[config.mk]
export PLATFORM = ihp-sg13g2
export DESIGN_NAME = tick_debouncer_flat
export DESIGN_NICKNAME = d
export VERILOG_FILES = /design/src/rtl/tick_debouncer_if.sv /design/src/rtl/tick_debouncer.sv /design/src/flat_wrapper.sv
export SDC_FILE = /design/constraint.sdc
export NUM_CORES = 1
export LEC_CHECK = 0
export ABC_AREA = 1
export BUFFER_PORTS_ARGS = -buffer_cell sg13g2_buf_2
export CAP_MARGIN = 20
export CORE_AREA = 24 24 87 90
export CTS_BUF_LIST = sg13g2_buf_4 sg13g2_buf_8
export DETAILED_ROUTE_END_ITERATION = 10
export DIE_AREA = 0 0 111 114
export PLACE_DENSITY = 0.43
export SLEW_MARGIN = 10
export SYNTH_ARGS = -nofsm -noshare
export SYNTH_HDL_FRONTEND = slang
export SYNTH_SLANG_ARGS = --single-unit
[constraint.sdc]
create_clock -name i_clk -period 1.1 [get_ports i_clk]
set_input_delay 0.11 -clock i_clk [delete_from_list [all_inputs] [get_ports i_clk]]
set_output_delay 0.11 -clock i_clk [all_outputs]
set_load 0.1 [all_outputs]
[src/rtl/tick_debouncer_if.sv]
// Bundles the sample strobe, raw input and debounced outputs of tick_debouncer.
// The counter width follows stable_ticks, so instantiate with the same value as the debouncer.
interface tick_debouncer_if #(
    parameter int stable_ticks = 4
) ();
    localparam int CW = $clog2(stable_ticks + 1);

    logic          i_tick;
    logic          i_raw;
    logic          o_level;
    logic          o_rise;
    logic          o_fall;
    logic          o_busy;
    logic [CW-1:0] o_cnt;

    // Driver side: produces tick/raw and observes the debounced outputs.
    modport master (
        output i_tick, i_raw,
        input  o_level, o_rise, o_fall, o_busy, o_cnt
    );

    // Debouncer side.
    modport slave (
        input  i_tick, i_raw,
        output o_level, o_rise, o_fall, o_busy, o_cnt
    );
endinterface

[src/rtl/tick_debouncer.sv]
// Tick-sampled debouncer. The raw input passes through a synchroniser chain.
// A level change is accepted only after the synchronised value differs from
// the current level for stable_ticks consecutive sample ticks.
module tick_debouncer #(
    parameter int   stable_ticks = 4,
    parameter int   sync_stages  = 2,
    parameter logic init_level   = 1'b0
) (
    input  logic             i_clk,
    input  logic             i_rst,
    tick_debouncer_if.slave  bus
);
    localparam int CW = $clog2(stable_ticks + 1);
    localparam logic [CW-1:0] LAST = CW'(stable_ticks - 1);

    if (stable_ticks < 1) begin : g_bad_ticks
        $error("tick_debouncer: stable_ticks must be >= 1");
    end
    if (sync_stages < 2) begin : g_bad_sync
        $error("tick_debouncer: sync_stages must be >= 2");
    end

    typedef enum logic {
        STABLE  = 1'b0,
        QUALIFY = 1'b1
    } state_t;

    logic [sync_stages-1:0] sync_q;
    logic                   s_in;
    state_t                 state_q;
    logic                   level_q;
    logic                   rise_q;
    logic                   fall_q;
    logic                   busy_q;
    logic [CW-1:0]          cnt_q;

    // Synchroniser chain; the only consumer of the raw input.
    always_ff @(posedge i_clk or posedge i_rst) begin
        if (i_rst) begin
            sync_q <= {sync_stages{init_level}};
        end else begin
            sync_q <= {sync_q[sync_stages-2:0], bus.i_raw};
        end
    end

    assign s_in = sync_q[sync_stages-1];

    // Qualification FSM with registered level, edge pulses, busy and tick count.
    always_ff @(posedge i_clk or posedge i_rst) begin
        if (i_rst) begin
            state_q <= STABLE;
            level_q <= init_level;
            rise_q  <= 1'b0;
            fall_q  <= 1'b0;
            busy_q  <= 1'b0;
            cnt_q   <= '0;
        end else begin
            rise_q <= 1'b0;
            fall_q <= 1'b0;
            unique case (state_q)
                STABLE: begin
                    // Entering QUALIFY never counts a tick in the same cycle.
                    if (s_in != level_q) begin
                        state_q <= QUALIFY;
                        busy_q  <= 1'b1;
                        cnt_q   <= '0;
                    end
                end
                QUALIFY: begin
                    // Bounce takes priority over a coincident tick.
                    if (s_in == level_q) begin
                        state_q <= STABLE;
                        busy_q  <= 1'b0;
                        cnt_q   <= '0;
                    end else if (bus.i_tick) begin
                        if (cnt_q == LAST) begin
                            level_q <= s_in;
                            rise_q  <= s_in;
                            fall_q  <= ~s_in;
                            state_q <= STABLE;
                            busy_q  <= 1'b0;
                            cnt_q   <= '0;
                        end else begin
                            cnt_q <= cnt_q + CW'(1);
                        end
                    end
                end
                default: begin
                    state_q <= STABLE;
                    busy_q  <= 1'b0;
                    cnt_q   <= '0;
                end
            endcase
        end
    end

    assign bus.o_level = level_q;
    assign bus.o_rise  = rise_q;
    assign bus.o_fall  = fall_q;
    assign bus.o_busy  = busy_q;
    assign bus.o_cnt   = cnt_q;
endmodule
[src/flat_wrapper.sv]
// flat-port wrapper written by rule: the top's interface ports become plain ports
module tick_debouncer_flat 
#(
    parameter int   stable_ticks = 4,
    parameter int   sync_stages  = 2,
    parameter logic init_level   = 1'b0
)
  (i_clk, i_rst, bus_i_tick, bus_i_raw, bus_o_level, bus_o_rise, bus_o_fall, bus_o_busy, bus_o_cnt);
  tick_debouncer_if #(.stable_ticks(stable_ticks)) bus_i ();
  input  logic i_clk;
  input  logic i_rst;
  input wire logic [$bits(bus_i.i_tick)-1:0] bus_i_tick;
  input wire logic [$bits(bus_i.i_raw)-1:0] bus_i_raw;
  output wire logic [$bits(bus_i.o_level)-1:0] bus_o_level;
  output wire logic [$bits(bus_i.o_rise)-1:0] bus_o_rise;
  output wire logic [$bits(bus_i.o_fall)-1:0] bus_o_fall;
  output wire logic [$bits(bus_i.o_busy)-1:0] bus_o_busy;
  output wire logic [$bits(bus_i.o_cnt)-1:0] bus_o_cnt;
  assign bus_i.i_tick = bus_i_tick;
  assign bus_i.i_raw = bus_i_raw;
  assign bus_o_level = bus_i.o_level;
  assign bus_o_rise = bus_i.o_rise;
  assign bus_o_fall = bus_i.o_fall;
  assign bus_o_busy = bus_i.o_busy;
  assign bus_o_cnt = bus_i.o_cnt;
  tick_debouncer #(.stable_ticks(stable_ticks), .sync_stages(sync_stages), .init_level(init_level)) u_core (.i_clk(i_clk), .i_rst(i_rst), .bus(bus_i));
endmodule
==> impl_results.md, run 1 <==
* Outcome: finished clean
* Max-fanout violation count at 0
* Tcrit/Tclk final at 78.0%
* Max-slew violations at 0
* Vias at 321
* Routed len/inst at 20.9 um
* Num rows at 16
* P&R area growth vs syn at 18.6%
* Hold Buf Count CTS at 0
* IO Count at 11
* Post-Synthesis Cells at 46
* Worst Hold Path Cells at 1
* DIE WIDTH at 111 um
* Crit-path cells: xor2_1, nand3_1, nor2b_1, nand2_1, nand2_1
* CTS Root Cell: buf_4
* Num CTS Buffers at 3
* Crit path launch type: flop
* CTS tree: built
* Slew at the pin closest to its max-slew limit at 0.218 ns
* Critical path type: flop to flop
* Crit path buffers/inverters at 0
* Post-Layout Cell Count at 61
* Global-route wire length before repair at 2070 um
* Internal power at 0.749 mW
* Crit path time final at 0.858 ns
* Critical Path RT at 1.15 ns
* Unrepaired setup endpoints after global routing: false
* Fin Hold WS at 0.0259 ns
* Reg-to-Reg End: u_core.bus.o_cnt[1]$_DFFE_PP0P_
* CP max stage cell: dfrbpq_1
* Antenna Cells at 0
* Die area at 12700 um2
* Largest delay share family, worst path: simple AND/OR/NAND/NOR gates
* Crit path largest cell delay at 0.23 ns
* Ys Warns at 1
* Clock Latency Late Sink at 0.17 ns
* Share of cells above drive strength 1 at 26.2%
* Max-cap viol count at 0
* Largest net degree at the start of global routing at 9
* Number of global-route vias before repair at 329
* Syn nets at 50
* Clock slew at reported path FFs at 0.04 ns
* Worst hold start: bus_i_raw
* Clock skew at 0.00428 ns
* Initial antenna violation count at 0
* IO Port Bufs at 10
* Starting DRT DRC Count at 27
* Lkg Pwr at 179 nW
* Most frequent CP cell: nand2_1
* ANT nets after route at 0
* Post-CTS sizing at 0
* Dpl cells at 57
* Router iterations before antenna repair at 2
* Crit end category: flop
* Synthesized area per cell at 17.4 um2
* Max IR drop VDD at 0.00714 V
* Crit path arrival time at 0.91 ns
* Combinational power share at 29.1%
* Pwr Total at 1.10 mW
* H-Tree Depth at 1
* CP max FO at 5
* Die Height at 114 um
* Tap cells at 0
* Clk sink count at 10
* Detailed Route WL at 1280 um
* Worst r2r src: u_core.sync_q[1]$_DFF_PP0_
* DRC viols at 0
* Mapped Area at 798 um2
* Peak Freq at 1.17 GHz
* R2R Setup Slk at 0.24 ns
* Power density over the cells at 1170 nW/um2
* Hold Path Class: input pin to flop
* Synthesized flop and latch total at 10
* Hold Fails Final Rpt at 0
* Switch Pwr at 0.354 mW
* GRT Total Usage at 1.60%
* Seq pwr share at 54.9%
* # fillers at 279
* Vias per cell at 5.26
* Register area share after synthesis at 61.4%
* Clock Power Share at 16.0%
* Setup TNS Final at 0 ns
* Min-Delay Endpoint: u_core.sync_q[0]$_DFF_PP0_
* Core area at 3800 um2
* Number of library cell types mapped by synthesis at 15
* Post-DP HPWL at 1100 um
* CTS max path bufs at 2
* Worst reg2reg path depth at 5
* Final nets at 66
* Grt ovf at 0
* Gp weighted congestion at 0.471
* Initial Util at 21.0%
* # setup viols final at 0
* Net Sw Frac at 32.1%
* Relative slew slack at 91.3%
* Setup Fix Bufs, Post-CTS at 0
cell usage after synthesis:
| master | n | area (um2) |
|---|---|---|
| nand4_1 | 1 | 10.9 |
| xnor2_1 | 1 | 14.5 |
| nand2_1 | 13 | 94.3 |
| nor2_1 | 1 | 7.26 |
| xor2_1 | 1 | 14.5 |
| inv_1 | 5 | 27.2 |
| nand2b_1 | 1 | 9.07 |
| nor3_1 | 1 | 9.07 |
| nand2_2 | 1 | 10.9 |
| nor3_2 | 1 | 16.3 |
| nand3_1 | 6 | 54.4 |
| and3_1 | 1 | 12.7 |
| dfrbpq_1 | 10 | 490 |
| nor2b_1 | 2 | 18.1 |
| o21ai_1 | 1 | 9.07 |
flip-flops by register name (all words and copies together) (netlist names):
register            flops
u_core.bus.o_busy       1
u_core.bus.o_fall       1
u_core.state_q          1
u_core.bus.o_rise       1
u_core.sync_q           2
u_core.bus.o_level      1
u_core.bus.o_cnt        3
worst reg2reg max path, stage by stage, from the launching register on:
cell and delay, ns:
dfrbpq_1 0.23, xor2_1 0.19, nand3_1 0.13, nor2b_1 0.08
nand2_1 0.07, nand2_1 0.04
how the worst max path moves through the flow:
stage          slack (ns)                               to  cells after the start                             from
3_3_place_gp         0.26      u_core.bus.o_fall$_DFF_PP0_                      4         u_core.state_q$_DFF_PP0_
5_1_grt              0.14    u_core.bus.o_busy$_DFFE_PP0P_                      5         u_core.state_q$_DFF_PP0_
2_1_floorplan        0.06    u_core.bus.o_busy$_DFFE_PP0P_                      5  u_core.bus.o_cnt[0]$_DFFE_PP0P_
6_report             0.24  u_core.bus.o_cnt[1]$_DFFE_PP0P_                      5       u_core.sync_q[1]$_DFF_PP0_
3_5_place_dp         0.25  u_core.bus.o_cnt[1]$_DFFE_PP0P_                      5       u_core.sync_q[1]$_DFF_PP0_
4_1_cts              0.23  u_core.bus.o_cnt[1]$_DFFE_PP0P_                      5       u_core.sync_q[1]$_DFF_PP0_
power by group through the flow:
| stage | clock network, mW | logic, mW | registers, mW |
|---|---|---|---|
| 4_1_cts | 0.183 | 0.328 | 0.608 |
| 3_3_place_gp | 0 | 0.328 | 0.612 |
| 3_5_place_dp | 0 | 0.327 | 0.614 |
| 2_1_floorplan | 0 | 0.104 | 0.762 |
| 5_1_grt | 0.199 | 0.350 | 0.614 |
| 6_report | 0.177 | 0.321 | 0.606 |
metal layers:
metal | wire (um) | track usage (%) | vias to the layer above
Metal5 | 0 | 0 | -
Metal4 | 11 | 0 | 0
Metal3 | 550 | 2.44 | 2
Metal2 | 715 | 4.20 | 131
Metal1 | - | - | 188
through the flow:
| stage | setup WS [ns] | instance area (um2) | util (%) |
|---|---|---|---|
| final | 0.242 | 947 | 24.9 |
| after global routing | 0.143 | 947 | 24.9 |
| after CTS | 0.234 | 947 | 24.9 |
| after detailed placement | 0.251 | 898 | 23.6 |
| after global placement | 0.257 | 898 | 23.6 |
| after floorplan | 0.0613 | 800 | - |
logic make-up after synthesis:
logic type / synth area share [%]
flops: 61.4
simple gates: 30.5
xor+xnor: 3.64
buf+inv: 3.41
compound gates: 1.14
placed cells by master (no fill, tap or decap), drive strengths merged, types with 2 or more instances in the layout:
cell    instances
nand2          14
dfrbpq         10
nor3            2
nand3           6
buf            14
inv             6
nor2b           2
layout make-up:
class                           instances  area, um2  share of cell area [%]
Inverter                                5       27.2                    2.87
Clock buffer                            3       43.5                    4.60
Multi-Input combinational cell         31        281                    29.7
Clock inverter                          1       5.44                   0.575
Sequential cell                        10        492                    51.9
Timing Repair Buffer                   11       98.0                    10.3
Note: power is estimated with default switching activity, not from simulation.
==> run 2, diff against run 1 <==
--- a/config.mk
+++ b/config.mk
@@ -5,14 +5,14 @@
 export SDC_FILE = /design/constraint.sdc
 export NUM_CORES = 1
 export LEC_CHECK = 0
-export ABC_AREA = 1
+export ABC_AREA = 0
 export BUFFER_PORTS_ARGS = -buffer_cell sg13g2_buf_2
 export CAP_MARGIN = 20
 export CORE_AREA = 24 24 87 90
 export CTS_BUF_LIST = sg13g2_buf_4 sg13g2_buf_8
 export DETAILED_ROUTE_END_ITERATION = 10
 export DIE_AREA = 0 0 111 114
-export PLACE_DENSITY = 0.43
+export PLACE_DENSITY = 0.42
 export SLEW_MARGIN = 10
 export SYNTH_ARGS = -nofsm -noshare
 export SYNTH_HDL_FRONTEND = slang
==> constraint.sdc (replaced) <==
create_clock -name i_clk -period 0.9 [get_ports i_clk]
set_input_delay 0.09 -clock i_clk [delete_from_list [all_inputs] [get_ports i_clk]]
set_output_delay 0.09 -clock i_clk [all_outputs]
set_load 0.1 [all_outputs]
==> run 2 against run 1 <==
Effect of this change:
- synthesized cell count decreased by 20%
- critical path depth decreased by 2
- first-iteration DRC count decreased by 3.7%
- largest power group unchanged
- clock skew is 0.0011 ns higher
- global-route usage about the same
- combinational power shrank 43%
==> impl_results.md, run 2 <==
* P&R area growth vs syn at 27.9%
* Crit path largest cell delay at 0.21 ns (-0.02 ns)
* Commonest non-fill, non-tap cells in the layout: 11 x buf_2, 7 x dfrbpq_1, 6 x buf_1
* Peak Freq at 1.22 GHz (+4.5%)
* Post-synthesis compound-gate area fraction at 3.55% (+2.4 points)
* Die Height at 114 um (unchanged)
* Power density over the cells at 1080 nW/um2 (-7.0%)
* Final Core Density at 25.8% (+0.91 points)
* Reg-to-Reg End: u_core.bus.o_level$_DFFE_PP0P_
* Slew at the pin closest to its max-slew limit at 0.227 ns (+0.00883 ns)
* Max IR drop VDD at 0.00346 V (-52%)
* Number of library cell types mapped by synthesis at 15 (unchanged)
* Initial antenna violation count at 0 (unchanged)
* Post-Synthesis Cells at 37 (-20%)
* Crit end category: flop
* Pwr Total at 1.06 mW (-3.6%)
* DRC viols at 0 (unchanged)
* Worst hold start: bus_i_tick
* GRT Total Usage at 1.61% (+0.0082 points)
* Most instantiated cells after synthesis: 10 x dfrbpq_1, 4 x nand2_1, 3 x inv_1, 3 x nand3_1, 3 x o21ai_1
* Clk sink count at 10 (unchanged)
* Footprint of the multi-input gates at 261 um2 (-7.1%)
* Min-Delay Endpoint: u_core.bus.o_rise$_DFF_PP0_
* Routed len/inst at 22.5 um (+7.7%)
* Sequential cell area at 495 um2 (+0.74%)
* Detailed Route WL at 1330 um (+4.2%)
* Crit path time final at 0.821 ns (-0.0371 ns)
* Dpl cells at 52 (-8.8%)
* Xor/xnor share of the synthesized area at 5.67% (+2.0 points)
* CP max FO at 6 (+1)
* Grt ovf at 0 (unchanged)
* Global-route wire length before repair at 2020 um (-2.1%)
* Register area share after synthesis at 63.8% (+2.5 points)
* Largest net degree at the start of global routing at 8 (-1)
* Crit-path cells: nand4_1, nor2_2, mux2_2
* Max-cap viol count at 0 (unchanged)
* Top cell type's share of synthesized area at 63.8% (+2.5 points)
* DIE WIDTH at 111 um (unchanged)
* Share of cells above drive strength 1 at 32.2% (+6.0 points)
* Num rows at 16 (unchanged)
* ANT nets after route at 0 (unchanged)
* Post-synthesis mux area share at 2.60% (+2.6 points)
* Most common cell in the netlist: dfrbpq_1
* Post-Layout Cell Count at 59 (-3.3%)
* Post-CTS sizing at 0 (unchanged)
* CTS max path bufs at 2 (unchanged)
* Max-slew violations at 0 (unchanged)
* Hold Fails Final Rpt at 0 (unchanged)
* Largest delay share family, worst path: simple AND/OR/NAND/NOR gates
* # fillers at 276 (-1.1%)
* R2R Setup Slk at 0.08 ns (-0.16 ns)
* Worst reg2reg path depth at 3 (-2)
* Largest family of logic cells by synthesized area: simple AND/OR/NAND/NOR gates
* Clock skew at 0.00538 ns (+0.00109 ns)
* Largest area contributor in the netlist: dfrbpq_1
* # setup viols final at 0 (unchanged)
* Starting DRT DRC Count at 26 (-3.7%)
* Post-synthesis simple-gate area fraction at 22.2% (-8.2 points)
* Core area at 3800 um2 (unchanged)
* Router iterations before antenna repair at 4 (+2)
* Syn nets at 41 (-18%)
* Tap cells at 0 (unchanged)
* Post-DP HPWL at 1070 um (-2.2%)
* H-Tree Depth at 1 (unchanged)
* Synthesized flop and latch total at 10 (unchanged)
* IO Count at 11 (unchanged)
* Crit path buffers/inverters at 0 (unchanged)
* Worst r2r src: u_core.bus.o_cnt[1]$_DFFE_PP0P_
* Worst Hold Path Cells at 3 (+2)
* Clock slew at reported path FFs at 0.04 ns (about the same)
* Num CTS Buffers at 3 (unchanged)
* Setup TNS Final at 0 ns (unchanged)
* Lkg Pwr at 178 nW (-0.40%)
* Post-synth top flop: dfrbpq_1
* Fin Hold WS at 0.157 ns (+0.131 ns)
* Initial Util at 20.2% (-0.81 points)
* Hold Path Class: input pin to flop
* Max-fanout violation count at 0 (unchanged)
* Critical Path RT at 0.95 ns (-0.20 ns)
* Synthesized area per cell at 20.7 um2 (+20%)
* Area contributors post-synth: dfrbpq_1 64%, nand2_1 3.8%, xor2_1 3.8%
* CTS Root Cell: buf_4
* Tcrit/Tclk final at 91.2% (+13 points)
* Crit. path cell count at 3 (-2)
* Mapped Area at 767 um2 (-3.9%)
* Final nets at 64 (-3.0%)
* Vias per cell at 5.41 (+2.7%)
* Ys Warns at 1 (unchanged)
* Antenna Cells at 0 (unchanged)
* Die area at 12700 um2 (unchanged)
* Crit path arrival time at 0.87 ns (-0.04 ns)
* Vias at 319 (-0.62%)
* CP max stage cell: dfrbpq_2
* Unrepaired setup endpoints after global routing: false
* Outcome: finished clean
* Relative slew slack at 90.9% (-0.35 points)
* Critical path type: flop to flop
* IO Port Bufs at 10 (unchanged)
* CTS tree: built
* Crit path launch type: flop
* Commonest non-fill, non-tap cell in the layout: buf_2
* Gp weighted congestion at 0.489 (+3.9%)
* Max FFs per register at 3 (unchanged)
* Number of global-route vias before repair at 328 (-0.30%)
* Clock Latency Late Sink at 0.17 ns (about the same)
## run 2: timing repair
action,4_1_cts,5_1_grt
hold buffers,0,1
setup buffers,0,2
setup endpoints to repair,0,2
hold endpoints to repair,0,1
## run 2: cell type report
cell class / count / area share (%)
Multi-Input combinational cell: 24 / 26.6
Sequential cell: 10 / 50.5
Clock buffer: 3 / 4.44
Inverter: 3 / 1.66
Clock inverter: 1 / 0.555
Timing Repair Buffer: 18 / 16.3
## run 2: stage by stage
step	cell area [um2]	setup WS, ns
after floorplan	773	-0.0674
after global placement	902	0.100
after detailed placement	902	0.0693
after CTS	951	0.0572
after global routing	982	0.00394
final	982	0.0789
## run 2: how the worst max path moves through the flow
stage,from,endpoint
2_1_floorplan,u_core.bus.o_cnt[0]$_DFFE_PP0P_,u_core.bus.o_level$_DFFE_PP0P_
3_3_place_gp,u_core.bus.o_level$_DFFE_PP0P_,u_core.bus.o_cnt[2]$_DFFE_PP0P_
3_5_place_dp,u_core.bus.o_cnt[0]$_DFFE_PP0P_,u_core.bus.o_level$_DFFE_PP0P_
4_1_cts,u_core.bus.o_cnt[0]$_DFFE_PP0P_,u_core.bus.o_level$_DFFE_PP0P_
5_1_grt,u_core.bus.o_cnt[1]$_DFFE_PP0P_,u_core.bus.o_level$_DFFE_PP0P_
6_report,u_core.bus.o_cnt[1]$_DFFE_PP0P_,u_core.bus.o_level$_DFFE_PP0P_
## run 2: where the power goes
group | internal, mW | switching [mW]
clock | 0.125 | 0.0912
sequential | 0.644 | 0.0204
combinational | 0.0477 | 0.135
## run 2: kinds of logic (layout without fill, tap and decap cells)
logic type,after synthesis,after routing
compound gates,3,3
xor+xnor,3,3
buf+inv,3,25
flops,10,10
mux,1,1
simple gates,17,17
## run 2: routing by layer
| layer | global-route usage, % | wire length, um | vias to the layer above |
|---|---|---|---|
| Metal1 | - | - | 185 |
| Metal2 | 3.47 | 639 | 132 |
| Metal3 | 3.01 | 679 | 2 |
| Metal4 | 0 | 11 | 0 |
| Metal5 | 0 | 0 | - |
## run 2: tightest hold or removal path: cells and delay by family
family / cells / cell delay [ns]
buffers and inverters: 1 / 0.08
and+or+nand+nor: 2 / 0.11
==> run 3, diff against run 2 <==
--- a/config.mk
+++ b/config.mk
@@ -9,10 +9,10 @@
 export BUFFER_PORTS_ARGS = -buffer_cell sg13g2_buf_2
 export CAP_MARGIN = 20
 export CORE_AREA = 24 24 87 90
-export CTS_BUF_LIST = sg13g2_buf_4 sg13g2_buf_8
 export DETAILED_ROUTE_END_ITERATION = 10
 export DIE_AREA = 0 0 111 114
 export PLACE_DENSITY = 0.42
+export REMOVE_ABC_BUFFERS = 1
 export SLEW_MARGIN = 10
 export SYNTH_ARGS = -nofsm -noshare
 export SYNTH_HDL_FRONTEND = slang
==> run 3 against run 2 <==
Effect of this change:
- critical path depth is 1 lower
- combinational power increased by 2%
- via count increased by 3.8%
- first-iteration DRC count rose by 12%
- maximum frequency increased by 1.7%
- flip-flop and latch count stayed put
- routed wire length grew 1.4%
- critical endpoint is now bus_o_level
- highest routed layer unchanged
==> impl_results.md, run 3 (synthesis results as in run 2) <==
* DRC viols at 0 (unchanged)
* Starting DRT DRC Count at 29 (+12%)
* Critical path type: flop to output port
* Initial Util at 20.2% (unchanged)
* CTS tree: built
* Vias per cell at 5.61 (+3.8%)
* Crit path buffers/inverters at 2 (+2)
* DIE WIDTH at 111 um (unchanged)
* Slew at the pin closest to its max-slew limit at 0.217 ns (-0.00954 ns)
* IO Port Bufs at 10 (unchanged)
* Num CTS Buffers at 3 (unchanged)
* Setup crit start: u_core.bus.o_level$_DFFE_PP0P_
* Crit path launch type: flop
* Global-route wire length before repair at 2060 um (+1.8%)
* # fillers at 272 (-1.4%)
* Antenna Cells at 0 (unchanged)
* Power density over the cells at 1030 nW/um2 (-5.1%)
* Hold Path Class: input pin to asynchronous set/reset pin
* Initial antenna violation count at 0 (unchanged)
* H-Tree Depth at 1 (unchanged)
* Grt ovf at 0 (unchanged)
* Vias at 331 (+3.8%)
* Cell area after layout at 962 um2 (-2.0%)
* Commonest non-fill, non-tap cells in the layout: 14 x buf_2, 10 x dfrbpq_1, 7 x buf_1
* # setup viols final at 0 (unchanged)
* Lkg Pwr at 180 nW (+1.2%)
* Clk sink count at 10 (unchanged)
* Crit path arrival time at 0.72 ns (-0.15 ns)
* Crit path time final at 0.808 ns (-0.0136 ns)
* Detailed Route WL at 1350 um (+1.4%)
* Num rows at 16 (unchanged)
* Share of cells above drive strength 1 at 27.1% (-5.1 points)
* CP max FO at 4 (-2)
* Crit-path cells: buf_1, buf_2
* Die area at 12700 um2 (unchanged)
* Router iterations before antenna repair at 2 (-2)
* Largest net degree at the start of global routing at 9 (+1)
* Crit. path cell count at 2 (-1)
* IO Count at 11 (unchanged)
* CTS max path bufs at 2 (unchanged)
* Clock slew at reported path FFs at 0.05 ns (about the same)
* Number of global-route vias before repair at 338 (+3.0%)
* Outcome: finished clean
* Final nets at 65 (+1.6%)
* Worst reg2reg path depth at 3 (unchanged)
* Tcrit/Tclk final at 89.7% (-1.5 points)
* Relative slew slack at 91.3% (+0.38 points)
* Dpl cells at 53 (+1.9%)
* GRT Total Usage at 1.65% (+0.041 points)
* CP max stage cell: buf_2
* Core area at 3800 um2 (unchanged)
* Max IR drop VDD at 0.0101 V (+190%)
* Die Height at 114 um (unchanged)
* Tap cells at 0 (unchanged)
* Crit end category: output port
* Largest delay share family, worst path: buffers and inverters
* Setup TNS Final at 0 ns (unchanged)
* Max-slew violations at 0 (unchanged)
* Post-Layout Cell Count at 59 (unchanged)
* ANT nets after route at 0 (unchanged)
* Clock Latency Late Sink at 0.16 ns (about the same)
* Hold Fails Final Rpt at 0 (unchanged)
* Crit path largest cell delay at 0.23 ns (+0.02 ns)
* Clock skew at 0.00182 ns (-0.00356 ns)
* Placed Area at 904 um2 (+0.20%)
* Final Core Density at 25.3% (-0.52 points)
* Max-fanout violation count at 0 (unchanged)
* Max-cap viol count at 0 (unchanged)
* Gp weighted congestion at 0.485 (-0.96%)
* Unrepaired setup endpoints after global routing: false
* Peak Freq at 1.24 GHz (+1.7%)
* Routed len/inst at 22.8 um (+1.4%)
* Final setup slack of the worst path at 0.0924 ns (+0.0136 ns)
* P&R area growth vs syn at 25.3%
* Critical Path RT at 0.81 ns (-0.14 ns)
* CTS Root Cell: buf_2
* Place WS at 0.0738 ns (+0.00445 ns)
* Commonest non-fill, non-tap cell in the layout: buf_2
* Max FFs per register at 3 (unchanged)
* Worst r2r src: u_core.bus.o_cnt[0]$_DFFE_PP0P_
run 3: changes by cell type in the layout (fill, tap and decap cells not counted):
cell / delta
buf_1: +1
buf_4: -3
inv_1: -1
dfrbpq_2: -3
buf_2: +3
dfrbpq_1: +3
run 3: stage by stage:
step,hold WS [ns],power [mW]
floorplan,0.122,0.795
global placement,0.182,0.850
detailed placement,0.182,0.848
CTS,0.00654,0.996
global route,0.151,1.03
finish,0.165,0.989
run 3: report_power, final:
| group | switching [mW] | total, mW | internal [mW] |
|---|---|---|---|
| sequential | 0.0134 | 0.651 | 0.638 |
| combinational | 0.140 | 0.187 | 0.0471 |
| clock | 0.0840 | 0.150 | 0.0661 |
| total | 0.238 | 0.989 | 0.751 |
run 3: layer usage:
metal	global-route usage, %	up-vias	wire length [um]	part of all wire, %
Metal1	-	183	-	-
Metal2	3.59	146	631	47
Metal3	3.07	2	703	52
Metal4	0	0	13	0.96
Metal5	0	-	0	0
run 3: timing repair:
action	4_1_cts	5_1_grt
endpoints found under the setup margin	0	1
setup buffers	0	2
resized for setup	0	0
hold buffers	0	1
endpoints found under the hold margin	0	1
run 3: path summary, 6_finish.rpt:
check                                            endpoint  slack (ns)
max                                           bus_o_level        0.09
min                         u_core.bus.o_busy$_DFFE_PP0P_        0.17
max reg2reg                u_core.bus.o_level$_DFFE_PP0P_        0.10
min reg2reg                    u_core.sync_q[1]$_DFF_PP0_        0.20
max in group asynchronous     u_core.bus.o_fall$_DFF_PP0_        0.53
min in group i_clk             u_core.sync_q[1]$_DFF_PP0_        0.20
run 3: layout make-up:
type | count | area, um2 | area share (%)
clock buffers | 3 | 27.2 | 2.83
inverters | 3 | 16.3 | 1.70
multi-input cells | 24 | 261 | 27.2
flip-flops and latches | 10 | 490 | 50.9
repair buffers | 19 | 167 | 17.4
run 3: worst reg2reg max path, stage by stage, from the launching register on:
cell and delay [ns]:
dfrbpq_1 0.20, nand4_1 0.18, nor2_2 0.12, mux2_2 0.19
